--- config.mk ---
export PLATFORM = ihp-sg13g2
export DESIGN_NAME = cpu_trap_ctrl
export DESIGN_NICKNAME = d
export VERILOG_FILES = /design/src/rtl/cpu_trap_ctrl.sv
export SDC_FILE = /design/constraint.sdc
export NUM_CORES = 1
export LEC_CHECK = 0
export BUFFER_PORTS_ARGS = -buffer_cell sg13g2_buf_2
export CORE_ASPECT_RATIO = 0.9
export CORE_MARGIN = 25
export CORE_UTILIZATION = 45
export CTS_CLUSTER_SIZE = 8
export DETAILED_ROUTE_END_ITERATION = 12
export MAX_ROUTING_LAYER = Metal4
export PLACE_DENSITY = 0.81
export SETUP_SLACK_MARGIN = 0.5
export SLEW_MARGIN = 20
export SYNTH_ARGS = -nofsm -noshare
export SYNTH_HDL_FRONTEND = slang
export SYNTH_SLANG_ARGS = --single-unit
export TNS_END_PERCENT = 10
--- constraint.sdc ---
create_clock -name clk -period 1.7 [get_ports clk]
set_input_delay 0.17 -clock clk [delete_from_list [all_inputs] [get_ports clk]]
set_output_delay 0.17 -clock clk [all_outputs]
set_load 0.03 [all_outputs]
--- src/rtl/cpu_trap_ctrl.sv ---
// Trap sequencer: arbitrates interrupt > exception > SRET at the retire boundary and redirects fetch.
// Latency: detect at N, exception capture pulse at N+1, redirect_valid from N+2, back to IDLE one cycle after redirect_ready.
// Backpressure: redirect_valid/flush/busy hold until redirect_ready; retire-boundary inputs are ignored while busy.
//
// Ports:
//   clk, rst (async, active-low)
//   inst_valid/inst_pc/inst_word and decode flags   instruction at the retire boundary
//   mem_misaligned/mem_is_store/mem_addr            data-side misalignment fault
//   global_ie/sie_mask/sip_pend/stvec/sepc          supervisor CSR state
//   exception/exc_cause/exc_pc/exc_value            capture pulse and payload for the CSR file
//   redirect_valid/redirect_pc/redirect_ready       fetch redirect handshake
//   flush/busy/in_trap                              pipeline control and handler-active flag
module cpu_trap_ctrl #(
   parameter bit VECTORED_EN = 1'b1
) (
   input  logic        clk,
   input  logic        rst,
   input  logic        inst_valid,
   input  logic [31:0] inst_pc,
   input  logic [31:0] inst_word,
   input  logic        fetch_misaligned,
   input  logic        illegal_inst,
   input  logic        ecall,
   input  logic        ebreak,
   input  logic        sret,
   input  logic        mem_misaligned,
   input  logic        mem_is_store,
   input  logic [31:0] mem_addr,
   input  logic        global_ie,
   input  logic [31:0] sie_mask,
   input  logic [31:0] sip_pend,
   input  logic [31:0] stvec,
   input  logic [31:0] sepc,
   output logic        exception,
   output logic [31:0] exc_cause,
   output logic [31:0] exc_pc,
   output logic [31:0] exc_value,
   output logic        redirect_valid,
   output logic [31:0] redirect_pc,
   input  logic        redirect_ready,
   output logic        flush,
   output logic        busy,
   output logic        in_trap
);

   typedef enum logic [1:0] {
      S_IDLE   = 2'd0,
      S_TRAP   = 2'd1,
      S_VECTOR = 2'd2,
      S_RET    = 2'd3
   } state_t;

   state_t      state_q,       state_d;
   logic        in_trap_q,     in_trap_d;
   logic [31:0] exc_cause_q,   exc_cause_d;
   logic [31:0] exc_pc_q,      exc_pc_d;
   logic [31:0] exc_value_q,   exc_value_d;
   logic [31:0] redirect_pc_q, redirect_pc_d;

   // Interrupt selection: only SEI, SSI and STI are recognised, in that priority order.
   logic [31:0] pend;
   logic        irq_take;
   logic [3:0]  irq_code;
   logic        unused_pend;

   assign pend        = sip_pend & sie_mask;
   assign unused_pend = ^{pend[31:10], pend[8:6], pend[4:2], pend[0]};
   // Interrupts stay masked for the whole handler, including nested exceptions.
   assign irq_take    = global_ie & ~in_trap_q & (pend[9] | pend[1] | pend[5]);

   always_comb begin
      irq_code = 4'd5;
      if (pend[9])      irq_code = 4'd9;
      else if (pend[1]) irq_code = 4'd1;
   end

   // Synchronous exception selection, highest priority first.
   logic        exc_take;
   logic [3:0]  exc_code;
   logic [31:0] exc_val;

   assign exc_take = fetch_misaligned | illegal_inst | ebreak | ecall | mem_misaligned;

   always_comb begin
      exc_code = 4'd0;
      exc_val  = 32'd0;
      if (fetch_misaligned) begin
         exc_code = 4'd0;
         exc_val  = inst_pc;
      end else if (illegal_inst) begin
         exc_code = 4'd2;
         exc_val  = inst_word;
      end else if (ebreak) begin
         exc_code = 4'd3;
         exc_val  = inst_pc;
      end else if (ecall) begin
         exc_code = 4'd9;
         exc_val  = 32'd0;
      end else if (mem_misaligned) begin
         exc_code = mem_is_store ? 4'd6 : 4'd4;
         exc_val  = mem_addr;
      end
   end

   // Trap target: vectored offset applies to interrupts only, and only for MODE=1.
   logic [31:0] vec_base;
   logic [31:0] vec_target;

   assign vec_base   = {stvec[31:2], 2'b00};
   assign vec_target = (VECTORED_EN && (stvec[1:0] == 2'b01) && irq_take)
                       ? vec_base + {26'd0, irq_code, 2'b00}
                       : vec_base;

   always_comb begin
      state_d        = state_q;
      in_trap_d      = in_trap_q;
      exc_cause_d    = exc_cause_q;
      exc_pc_d       = exc_pc_q;
      exc_value_d    = exc_value_q;
      redirect_pc_d  = redirect_pc_q;
      exception      = 1'b0;
      redirect_valid = 1'b0;
      flush          = 1'b0;
      busy           = 1'b0;

      case (state_q)
         S_IDLE: begin
            if (inst_valid) begin
               if (irq_take || exc_take) begin
                  state_d       = S_TRAP;
                  in_trap_d     = 1'b1;
                  exc_pc_d      = inst_pc;
                  exc_cause_d   = irq_take ? {1'b1, 27'd0, irq_code} : {28'd0, exc_code};
                  exc_value_d   = irq_take ? 32'd0 : exc_val;
                  redirect_pc_d = vec_target;
               end else if (sret) begin
                  state_d       = S_RET;
                  redirect_pc_d = sepc;
               end
            end
         end
         S_TRAP: begin
            exception = 1'b1;
            busy      = 1'b1;
            state_d   = S_VECTOR;
         end
         S_VECTOR: begin
            redirect_valid = 1'b1;
            flush          = 1'b1;
            busy           = 1'b1;
            if (redirect_ready) state_d = S_IDLE;
         end
         S_RET: begin
            redirect_valid = 1'b1;
            flush          = 1'b1;
            busy           = 1'b1;
            if (redirect_ready) begin
               state_d   = S_IDLE;
               in_trap_d = 1'b0;
            end
         end
         default: state_d = S_IDLE;
      endcase
   end

   always_ff @(posedge clk or negedge rst) begin
      if (!rst) begin
         state_q       <= S_IDLE;
         in_trap_q     <= 1'b0;
         exc_cause_q   <= 32'd0;
         exc_pc_q      <= 32'd0;
         exc_value_q   <= 32'd0;
         redirect_pc_q <= 32'd0;
      end else begin
         state_q       <= state_d;
         in_trap_q     <= in_trap_d;
         exc_cause_q   <= exc_cause_d;
         exc_pc_q      <= exc_pc_d;
         exc_value_q   <= exc_value_d;
         redirect_pc_q <= redirect_pc_d;
      end
   end

   assign exc_cause   = exc_cause_q;
   assign exc_pc      = exc_pc_q;
   assign exc_value   = exc_value_q;
   assign redirect_pc = redirect_pc_q;
   assign in_trap     = in_trap_q;

endmodule

Word level (Yosys, flattened, before mapping)
Index checks and enable logic that the tools add are counted.
Widths: inputs -> output; s select.
- register bits: 131
- input port bits: 236
- logic and storage cells: 67
- $add $sub $neg: 1
- eq/ne operators: 9
- multiplexer cells: 30
- bitwise operators: 10
- reduce and logical (&&, ||, !) cells: 11
- operators by type and width (kind ; count):
    $mux 32 ; 10
    $add 32x6->32 ; 1
    $mux 4 ; 5
    $and 10x10->10 ; 1
    $mux 2 ; 5
    $reduce_and 3->1 ; 3
    $mux 1 ; 6
    $mux 3 ; 2
    $ne 2x2->1 const B ; 3
    $or 1x1->1 ; 6
    $pmux 2 s3 ; 1
    $eq 2x1->1 const B ; 2
    $eq 2x2->1 const B ; 2
    $reduce_and 4->1 ; 1
    $reduce_bool 2->1 ; 2
    $ne 3x3->1 const B ; 1
    $reduce_or 3->1 ; 1
    $and 1x1->1 ; 2
    $logic_not 2->1 ; 1
    $ne 2x1->1 const B ; 1
    $pmux 1 s2 ; 1
    $reduce_or 2->1 ; 1
    $logic_and 1x1->1 ; 1
    $logic_or 1x1->1 ; 1
    $not 1->1 ; 1

Depth between registers and ports, before layout
Gate-level depths: netlist of run 1.
- depth in word-level cells: 8
- gate-level depth with buffers: 11
- depth with buffers taken out: 6

Least setup slack after synthesis of run 1
No wires, ideal clock.
- path kind: register -> register
- start: reg in_trap_q (netlist: in_trap)
- end: reg exc_pc_q[28] (netlist: exc_pc[28])
- setup time: 122 ps
- arrival time: 1310 ps
- required time: 1578 ps
- path slack: 267 ps
- cell stages (with the launch flop): 10
- buffers on the path: 4
- clock period less this slack: 1433 ps
- cells stage by stage: dfrbpq_1 nand2b_1 a21o_1 and2_1 buf_2 nor2_1 buf_1 buf_4 buf_2 mux2_1
- word-level cells in the longest chain between the ends: 5
- ends and longest elaborated chain (item ; RTL line ; source):
    start: declaration ; 54 ; logic in_trap_q, in_trap_d;
    start signal: assignment ; 176 ; in_trap_q <= in_trap_d;
    $not 1->1 ; 69 ; assign irq_take = global_ie & ~in_trap_q & (pend[9] | pend[1] | pend[5]);
    $and 1x1->1 (2 in series) ; 69 ;
    $logic_or 1x1->1 ; 129 ; if (irq_take || exc_take) begin
    $reduce_and 3->1 (no source line) ; - ;
    end signal: assignment ; 178 ; exc_pc_q <= exc_pc_d;
    end: declaration ; 56 ; logic [31:0] exc_pc_q, exc_pc_d;
Every way passes these cells.
A chain may end at the register's enable or synchronous reset.

Final worst setup path of run 1
- start: reg in_trap_q (netlist: in_trap)
- end: reg redirect_pc_q[23] (netlist: redirect_pc[23])
- word-level cells in the longest chain between the ends: 6
- elaborated cells on any way between the ends: 9
- those cells by class: mux (2); bitwise (3); reduce/logical (4)
- ends and longest elaborated chain (item ; RTL line ; source):
    $not 1->1 (*) ; 69 ;
    $and 1x1->1 (*) (2 in series) ; 69 ;
    $logic_or 1x1->1 or $logic_and 1x1->1 (tied branches) ; 129, 110 ;
    $reduce_bool 2->1 (no source line) or $mux 32 (tied branches) ; - ;
    $reduce_and 3->1 (no source line) or $mux 32 (tied branches) ; - ;
    end signal: assignment ; 180 ; redirect_pc_q <= redirect_pc_d;
    end: declaration ; 58 ; logic [31:0] redirect_pc_q, redirect_pc_d;
Mark *: on every way between the ends. The rest lies on a longest branch, timed or not.

==> results of run 1 <==
-- repair_timing --
action / 4_1_cts / 5_1_grt
pin swaps: 9 / 8
cloned: 0 / 0
endpoints found under the setup margin: 99 / 102
setup buffers: 14 / 3
gates resized for setup: 29 / 18
-- state kept, by name, summed over array words and instances (netlist names) --
signal / count
exc_cause: 5
exc_pc: 32
exc_value: 32
in_trap: 1
redirect_pc: 32
state_q: 2
-- metal layers --
metal	vias up	GRT usage, %
Metal5	-	-
Metal1	2774	-
Metal4	0	0.3017
Metal3	154	15.93
Metal2	2542	24.26
-- synthesized netlist by cell type, drive strengths merged, types with 2 or more instances --
| library cell | n | area, µm² |
|---|---|---|
| dfrbpq | 104 | 5095 |
| buf | 72 | 562.5 |
| mux2 | 67 | 1216 |
| a22oi | 60 | 650.9 |
| nand2 | 47 | 341.1 |
| a21oi | 38 | 344.7 |
| o21ai | 27 | 244.9 |
| inv | 21 | 114.3 |
| nand3 | 19 | 172.4 |
| nor2 | 15 | 108.9 |
| xor2 | 14 | 203.2 |
| nand4 | 12 | 130.6 |
| xnor2 | 11 | 159.7 |
| a221oi | 8 | 116.1 |
| and2 | 8 | 72.58 |
| nor3 | 8 | 79.83 |
| nor4 | 8 | 119.8 |
| a21o | 7 | 88.91 |
| and3 | 5 | 63.50 |
| nor2b | 5 | 45.36 |
| nand2b | 2 | 18.14 |
| or3 | 2 | 25.40 |
-- placed cells by master (no fill, tap or decap), types with 21 or more instances in the layout --
cell type  count
a21oi_1       38
a22oi_1       60
buf_1         59
buf_16        21
buf_2        300
dfrbpq_1     102
inv_1         29
mux2_1        67
nand2_1       45
o21ai_1       27
tielo         27
-- critical path, cell delays in order (launching register included) --
cell and delay (ps):
dfrbpq_2 180, nand2b_1 100, buf_2 110, nand3_1 50
nand3_1 150, buf_2 140, nor2_2 150, buf_2 170
a22oi_1 100, o21ai_1 50
-- power groups by stage --
stage / clock network (mW) / registers (mW) / logic (mW)
after floorplan: 0 / 6.30 / 1.31
after global placement: 0 / 5.28 / 3.86
after detailed placement: 0 / 5.32 / 3.89
after CTS: 2.22 / 5.29 / 4.12
after global routing: 2.32 / 5.37 / 4.40
final: 2.19 / 5.29 / 4.14
-- worst max-delay path by stage --
stage / endpoint / cells after the start
CTS: redirect_pc[22] / 8
floorplan: redirect_pc[27] / 7
global route: exc_cause[1] / 9
detailed placement: exc_pc[8] / 7
global placement: exc_pc[12] / 7
finish: redirect_pc[23] / 9
-- logic make-up (layout without fill, tap and decap cells) --
family / Yosys count / count (layout) / synth area share [%]
multiplexers: 67 / 67 / 12.12
AND/OR/NAND/NOR: 135 / 135 / 12.25
AO/OA/AOI/OAI: 140 / 140 / 14.41
flip-flops: 104 / 104 / 50.79
XOR/XNOR: 25 / 25 / 3.617
buffers and inverters: 93 / 432 / 6.747
other: 1 / 27 / 0.07235
-- through the flow --
| step | cells | cell area (µm²) | utilization [%] | setup WS, ps |
|---|---|---|---|---|
| 2_1_floorplan | 591 | 10300 | - | 340.4 |
| 3_5_place_dp | 882 | 12970 | 59.10 | 97.45 |
| 4_1_cts | 927 | 14180 | 64.58 | 362.8 |
| 3_3_place_gp | 882 | 12970 | 59.10 | 137.3 |
| 5_1_grt | 930 | 14340 | 65.34 | 288.5 |
| 6_report | 930 | 14340 | 65.34 | 360.0 |
-- final cells by class --
cell class	instances	area, µm²	share of cell area (%)
inverter	21	114.3	0.7970
clock buffer	23	792.9	5.528
tie	27	196.0	1.366
timing repair buffer	380	3788	26.41
sequential	104	5098	35.55
multi-input combinational	367	4309	30.04
clock inverter	8	43.55	0.3036
==> flow_summary.toml, run 1 <==
[final_layout]
syn2layout_area_growth_pct = 42.95
nets = 1154
num_antenna_cells = 0
layout-drive-gt1-share_pct = 38.82
num-fill-cells = 1074

[floorplanning]
die_x_um = 207.4
row_count = 37
fp.coreArea_mm2 = 0.02195
initial_utilization_pct = 45.71
die_height_um = 191.7
dieArea_mm2 = 0.03975
ioPinCount = 369
nWellTaps = 0

[sta]
fin_setup_tns_ps = 0
finalCriticalPeriod_ps = 1340
drv_fanout = 1
fin_skew_ps = 2.810
slew_headroom_pct = 88.34
finalHoldWorstSlack_ps = 33.25
tightestPinTransition_ps = 292.4
maxSlewViolCount = 0
post-route-period-util_pct = 78.82
report.final.hold_viol_count = 0
grt_setup_unrepaired = "yes"
fmax_ghz = 0.7463
setup_violations = 0

[global_routing]
grt_start_max_net_pins = 17
antenna_found_initial = 0
grt-ovfl-total = 0
track_usage_pct = 13.70
grt_pass1_wl_um = 43080
grt_pass1_vias = 5662

[worst_setup_path]
setup.worst_path.start_class = "flip-flop"
regToRegSetupSlack_ps = 360
cp_data_arrival_time_ps = 1510
reg2reg_to = "redirect_pc[23]"
critPathCaptureType = "flip-flop"
critical_path.max_fanout = 7
crit_start = "in_trap"
worstRegToRegCells = 9
worst_ep_required_time_ps = 1870
worstSetupPathType = "reg -> reg"
r2r-start = "in_trap"

[pwr]
p_comb_share_pct = 35.6
p_sw_mw = 3.439
power.density_mw_per_mm2 = 810.4
switching_share_pct = 29.59
pwr-share-clk_pct = 18.9
power.internal_mw = 8.183
peakVddDrop_mv = 7.929
p_leak_nw = 591.4
seqPwrFrac_pct = 45.5
power_mw = 11.62

[clock_tree]
clk_latency_ps = 290
cts-root-buf = "buf_8"
htreeDepth = 4
cts_hold_buffers = 0
clockBufferDepth = 2
clkSlewWorstSetupHoldPaths_ps = 30
cts_num_sinks = 104
numCtsBuffers = 17
cts_tree = "built"

[hold_path]
hp-class = "in -> reg"
hp-start = "redirect_ready"
hold_path_end = "state_q[0]"
whs_path_depth = 2

[synthesis]
ys.flop_type = "dfrbpq_1"
yosysWarnings = 1
synth-seq-cells = 104
synthCells = 565
synth.avg_cell_area_um2 = 17.76
ys_seq_area_share_pct = 50.79
ys_types = 33
syn_area_mm2 = 0.01003

[run_status]
status = "finished, violations left"
violations = "fanout limit"

[detailed_routing]
dr_wl_metal4_um = 1136
wire_per_inst_um = 33.14
routedLengthmetal2_um = 16070
metal3_wirelength_um = 13620
drc_errors = 0
drt_iter0_drc = 308
vias = 5470
maxUsedRoutingLayer = "Metal4"
drt_pass1_iterations = 4
drt_wl_total_um = 30820
ant_nets = 0
vias_per_cell = 5.882

[placement]
gp_congestion = 0.7700
portBuffers = 283
hpwl_um = 26100

[job]
maxCapViolCount = 0
Note: power is estimated with default switching activity, not from simulation.
==> run 2, diff against run 1 <==
--- a/config.mk
+++ b/config.mk
@@ -5,14 +5,15 @@
 export SDC_FILE = /design/constraint.sdc
 export NUM_CORES = 1
 export LEC_CHECK = 0
+export ABC_AREA = 1
 export BUFFER_PORTS_ARGS = -buffer_cell sg13g2_buf_2
 export CORE_ASPECT_RATIO = 0.9
 export CORE_MARGIN = 25
-export CORE_UTILIZATION = 45
+export CORE_UTILIZATION = 41
 export CTS_CLUSTER_SIZE = 8
 export DETAILED_ROUTE_END_ITERATION = 12
 export MAX_ROUTING_LAYER = Metal4
-export PLACE_DENSITY = 0.81
+export PLACE_DENSITY = 0.78
 export SETUP_SLACK_MARGIN = 0.5
 export SLEW_MARGIN = 20
 export SYNTH_ARGS = -nofsm -noshare
==> constraint.sdc (replaced) <==
create_clock -name clk -period 1.1 [get_ports clk]
set_input_delay 0.11 -clock clk [delete_from_list [all_inputs] [get_ports clk]]
set_output_delay 0.11 -clock clk [all_outputs]
set_load 0.03 [all_outputs]
==> flow_summary.toml, run 2 <==
[pwr]
peakVddDrop_mv = 18.53
power.internal_mw = 14.16
pwr-share-clk_pct = 17.2
p_sw_mw = 5.785
p_comb_share_pct = 40.5
power_mw = 19.94
switching_share_pct = 29.01
power.density_mw_per_mm2 = 1181
seqPwrFrac_pct = 42.3
p_leak_nw = 608.1

[global_routing]
grt_pass1_wl_um = 48430
grt_start_max_net_pins = 17
antenna_found_initial = 0
grt-ovfl-total = 0
track_usage_pct = 14.19
grt_pass1_vias = 6416

[worst_setup_path]
worstPathCellList = "inv_4 > nand2_2 > inv_2 > nand2_2 > inv_4 > nand2_2 > inv_4 > nand4_1 > buf_4 > nor3_2 > buf_1 > nand4_1 > nand3_1 > nand2b_2 > nand2_2"
cp_data_arrival_time_ps = 1620
crit_start = "in_trap"
max_stage_delay_ps = 190
worstSetupPathType = "reg -> reg"
cp_common_cell = "nand2_2"
critPathCaptureType = "flip-flop"
critical_path.max_fanout = 7
setup.worst_path.start_class = "flip-flop"
worst_ep_required_time_ps = 1290
crit_path_top_delay_cell = "dfrbpq_2"
r2r-start = "in_trap"

[final_layout]
nets = 1346
syn2layout_area_growth_pct = 67.92
stdcell_area_mm2 = 0.01689
layout_common_cells = "242 x buf_2, 114 x buf_1, 100 x buf_8, 81 x nand2_1, 63 x o21ai_1"
final_common_cell = "buf_2"
layout-drive-gt1-share_pct = 43.10
num_antenna_cells = 0

[synthesis]
syn_area_mm2 = 0.01006
synthTopCellsByCount = "104 x dfrbpq_1, 92 x nand2_1, 63 x o21ai_1, 60 x buf_1, 57 x inv_1"
synthCells = 638
ys.flop_type = "dfrbpq_1"
synth_top_area_cell = "dfrbpq_1"
synth-seq-cells = 104
ys_types = 30
yosysWarnings = 1
synth_area_leaders = "dfrbpq_1 51%, nand2_1 6.6%, mux2_1 6.0%"
synth.avg_cell_area_um2 = 15.77
synth_top_area_share_pct = 50.64
ys_seq_area_share_pct = 50.64
synth.most_common_cell = "dfrbpq_1"

[clock_tree]
numCtsBuffers = 17
clk_latency_ps = 300
htreeDepth = 4
cts_num_sinks = 104
cts-root-buf = "buf_8"
cts_tree = "built"
clockBufferDepth = 2
clkSlewWorstSetupHoldPaths_ps = 30

[placement]
hpwl_um = 27890
place_area_mm2 = 0.01395
portBuffers = 283
post-place-ws_ps = -388.5
gp_congestion = 0.7101

[sta]
drv_fanout = 1
slew_headroom_pct = 90.31
finalCriticalPeriod_ps = 1434
maxSlewViolCount = 0
fin_skew_ps = 10.88
fmax_ghz = 0.6972
report.final.hold_viol_count = 0
tightestPinTransition_ps = 242.9
post-route-period-util_pct = 130.4
fin_setup_tns_ps = -16160
setup_violations = 103
setup_ws_ps = -334.2
grt_setup_unrepaired = "yes"

[detailed_routing]
drt_wl_total_um = 35050
drc_errors = 0
drt_iter0_drc = 388
vias_per_cell = 5.638
ant_nets = 0
wire_per_inst_um = 31.21
drt_pass1_iterations = 5
vias = 6332

[hold_path]
hp-class = "in -> reg"
hp-start = "inst_pc[20]"

[floorplanning]
fp.coreArea_mm2 = 0.02365
dieArea_mm2 = 0.04273
ioPinCount = 369
nWellTaps = 0
die_x_um = 215.1
row_count = 38
initial_utilization_pct = 42.54
die_height_um = 198.6

[job]
maxCapViolCount = 0

[run_status]
violations = "fanout limit, setup timing"
status = "finished, violations left"
==> run 2: cell count changes after synthesis, moves of 8 or more <==
cell      change
nand2_1      +45
inv_1        +36
a221oi_1     +25
xor2_1       -12
nor2b_1      +34
mux2_1       -34
nand2_2       +8
nand2b_1      +8
o21ai_1      +36
a22oi_1      -40
==> run 2: logic make-up after synthesis <==
kind of cell	count (synthesis)	synth area share [%]
compound gates	157	16.44
xor+xnor	7	1.010
buf+inv	124	8.062
flops	104	50.64
mux	33	5.952
other cells	1	0.07214
simple gates	212	17.82
==> run 2: cell type report <==
cell class                      count  area (µm²)
Fill cell                        1044        6755
Timing Repair Buffer              491        6031
Sequential cell                   104        5191
Multi-Input combinational cell    409        4273
Clock buffer                       24       800.2
Inverter                           60       359.3
Tie cell                           27       196.0
Clock inverter                      8       43.55
==> run 2: stage by stage <==
step / util [%] / instances / hold WS [ps]
detailed placement: 59.01 / 1047 / 281.2
CTS: 67.15 / 1099 / 1.016
finish: 71.44 / 1123 / 18.52
floorplan: - / 664 / 189.3
global route: 71.44 / 1123 / 0.9171
global placement: 59.01 / 1047 / 277.6
==> run 2: worst paths after layout <==
path,slack [ps],depth (start not counted),to
max,-330,15,redirect_pc[28]
min,20,2,exc_pc[20]
max reg2reg,-330,15,redirect_pc[28]
min reg2reg,300,2,exc_value[26]
max in group asynchronous,630,3,exc_pc[28]
min in group asynchronous,90,1,exc_value[24]
==> run 2: routing by layer <==
metal   GRT usage [%]  up-vias  wire (µm)
Metal5              -        -          0
Metal4         0.8924        0       2241
Metal3          14.92      203      13490
Metal2          26.58     2962      19310
Metal1              -     3167          -
==> run 2: what timing repair did <==
action,4_1_cts,5_1_grt
hold endpoints to repair,10,12
setup endpoints to repair,210,210
pin swaps,8,18
setup buffers,11,12
resized for setup,158,119
hold buffers,9,12
==> run 2: critical path: cells and delay by family, from the launching register on <==
family / cells / cell delay (ps)
and+or+nand+nor: 9 / 760
DFF: 1 / 190
buffers and inverters: 6 / 380
==> run 2: power groups by stage <==
stage          Clock (mW)  Sequential [mW]  Combinational, mW
2_1_floorplan           0             9.54               1.78
3_3_place_gp            0             8.01               6.03
3_5_place_dp            0             8.06               6.09
4_1_cts              3.48             8.25               7.14
5_1_grt              3.64             8.56               8.52
6_report             3.44             8.43               8.08
==> run 3, diff against run 2 <==
--- a/config.mk
+++ b/config.mk
@@ -12,9 +12,12 @@
 export CORE_UTILIZATION = 41
 export CTS_CLUSTER_SIZE = 8
 export DETAILED_ROUTE_END_ITERATION = 12
+export GPL_ROUTABILITY_DRIVEN = 0
 export MAX_ROUTING_LAYER = Metal4
 export PLACE_DENSITY = 0.78
+export REMOVE_ABC_BUFFERS = 1
 export SETUP_SLACK_MARGIN = 0.5
+export SKIP_LAST_GASP = 1
 export SLEW_MARGIN = 20
 export SYNTH_ARGS = -nofsm -noshare
 export SYNTH_HDL_FRONTEND = slang
==> flow_summary.toml, run 3 (same netlist as run 2, synthesis figures left out) <==
[clock_tree]
clkSlewWorstSetupHoldPaths_ps = 30
htreeDepth = 4
clockBufferDepth = 2
cts_num_sinks = 104
cts-root-buf = "buf_8"
cts_tree = "built"
numCtsBuffers = 17
clk_latency_ps = 290

[floorplanning]
dieArea_mm2 = 0.04273
fp.coreArea_mm2 = 0.02365
die_height_um = 198.6
ioPinCount = 369
initial_utilization_pct = 42.54
nWellTaps = 0
row_count = 38
die_x_um = 215.1

[pwr]
power.density_mw_per_mm2 = 1152
power_mw = 18.20
p_leak_nw = 627.1
peakVddDrop_mv = 21.74

[worst_setup_path]
crit_path_top_delay_cell = "dfrbpq_2"
setup.worst_path.start_class = "flip-flop"
worst_ep_required_time_ps = 1280
critPathCaptureType = "flip-flop"
max_stage_delay_ps = 200
cp_data_arrival_time_ps = 1710
cp_common_cell = "buf_1"
worstPathCellList = "inv_4 > nand2_2 > buf_2 > buf_1 > buf_1 > buf_1 > buf_1 > buf_1 > buf_1 > buf_1 > buf_1 > buf_1 > buf_1 > buf_1 > buf_1 > buf_1 > o21ai_1 > mux2_1"
critical_path.max_fanout = 2
worstSetupPathType = "reg -> reg"

[global_routing]
track_usage_pct = 14.00
grt_pass1_vias = 6601
grt_pass1_wl_um = 48490
grt_start_max_net_pins = 17
antenna_found_initial = 0
grt-ovfl-total = 0

[detailed_routing]
routedLengthmetal2_um = 16310
drt_wl_total_um = 33880
ant_nets = 0
vias_per_cell = 5.425
metal3_wirelength_um = 16950
vias = 6212
drt_pass1_iterations = 4
dr_wl_metal4_um = 622
wire_per_inst_um = 29.59
drt_iter0_drc = 322
drc_errors = 0

[sta]
finalCriticalPeriod_ps = 1529
fin_skew_ps = 2.821
maxSlewViolCount = 0
setup_ws_ps = -429.0
post-route-period-util_pct = 139.0
grt_setup_unrepaired = "yes"
finalHoldWorstSlack_ps = 19.67
setup_violations = 104
slew_headroom_pct = 90.29
drv_fanout = 1
tightestPinTransition_ps = 243.5
report.final.hold_viol_count = 0
fmax_ghz = 0.6540

[final_layout]
num-fill-cells = 1146
final_common_cell = "buf_2"
nets = 1375
layout_common_cells = "305 x buf_2, 160 x buf_1, 103 x dfrbpq_1, 83 x nand2_1, 63 x o21ai_1"
syn2layout_area_growth_pct = 57.01
num_antenna_cells = 0
multi_input_area_mm2 = 0.004242
regArea_mm2 = 0.005097
layout-drive-gt1-share_pct = 35.90

[job]
maxCapViolCount = 0

[placement]
hpwl_um = 27440
portBuffers = 283

[run_status]
status = "finished, violations left"
violations = "fanout limit, setup timing"

[hold_path]
hp-class = "in -> reg"
[run 3: worst paths after layout]
kind	start	end	slack (ps)	cells past startpoint
min in group asynchronous	rst	redirect_pc[13]	180	2
min reg2reg	exc_value[16]	exc_value[16]	290	2
max reg2reg	in_trap	exc_cause[3]	-430	18
max	in_trap	exc_cause[3]	-430	18
min	sepc[1]	redirect_pc[1]	20	3
max in group asynchronous	rst	exc_pc[14]	570	3
[run 3: layout make-up]
| class | instances | area share, % |
|---|---|---|
| sequential | 104 | 32.27 |
| multi-input combinational | 409 | 26.85 |
| timing repair buffer | 520 | 32.40 |
| tie | 27 | 1.241 |
| inverter | 60 | 2.217 |
| clock inverter | 8 | 0.2757 |
| clock buffer | 17 | 4.744 |
[run 3: routing by layer]
layer   share of wire (%)  vias up  GRT usage [%]
Metal5                  0        -              -
Metal4                1.8        0        0.05129
Metal3                 50      132          18.26
Metal2                 48     2858          22.58
Metal1                  -     3222              -
[run 3: per-stage QoR]
step / util (%) / std cells / TNS [ps] / area [µm²] / worst slack (ps)
after detailed placement: 59.92 / 1070 / -32840 / 14170 / -404.8
final: 66.79 / 1145 / -26860 / 15800 / -429.0
after CTS: 65.68 / 1133 / -21700 / 15530 / -292.1
after floorplan: - / 600 / -180740 / 9778 / -2116
after global placement: 59.92 / 1070 / -30870 / 14170 / -354.8
after global routing: 66.79 / 1145 / -37840 / 15800 / -511.9
[run 3: where the power goes]
| part | total (mW) | internal [mW] | switching, mW |
|---|---|---|---|
| registers | 8.08 | 7.47 | 0.603 |
| logic | 6.79 | 2.92 | 3.87 |
| clock network | 3.34 | 2.20 | 1.14 |
| total | 18.2 | 12.6 | 5.61 |
[run 3: what timing repair did]
item	in CTS	in global routing
setup buffers	32	10
gates cloned	0	0
endpoints found under the setup margin	210	210
pin swaps	13	12
endpoints found under the hold margin	7	2
gates resized for setup	44	23
hold buffers	6	2
[run 3: worst max-delay path, delay by kind of cell, from the launching register on]
| family | cells | cell delay, ps |
|---|---|---|
| compound gates | 1 | 100 |
| mux | 1 | 110 |
| flops | 1 | 200 |
| simple gates | 1 | 60 |
| buf+inv | 15 | 940 |
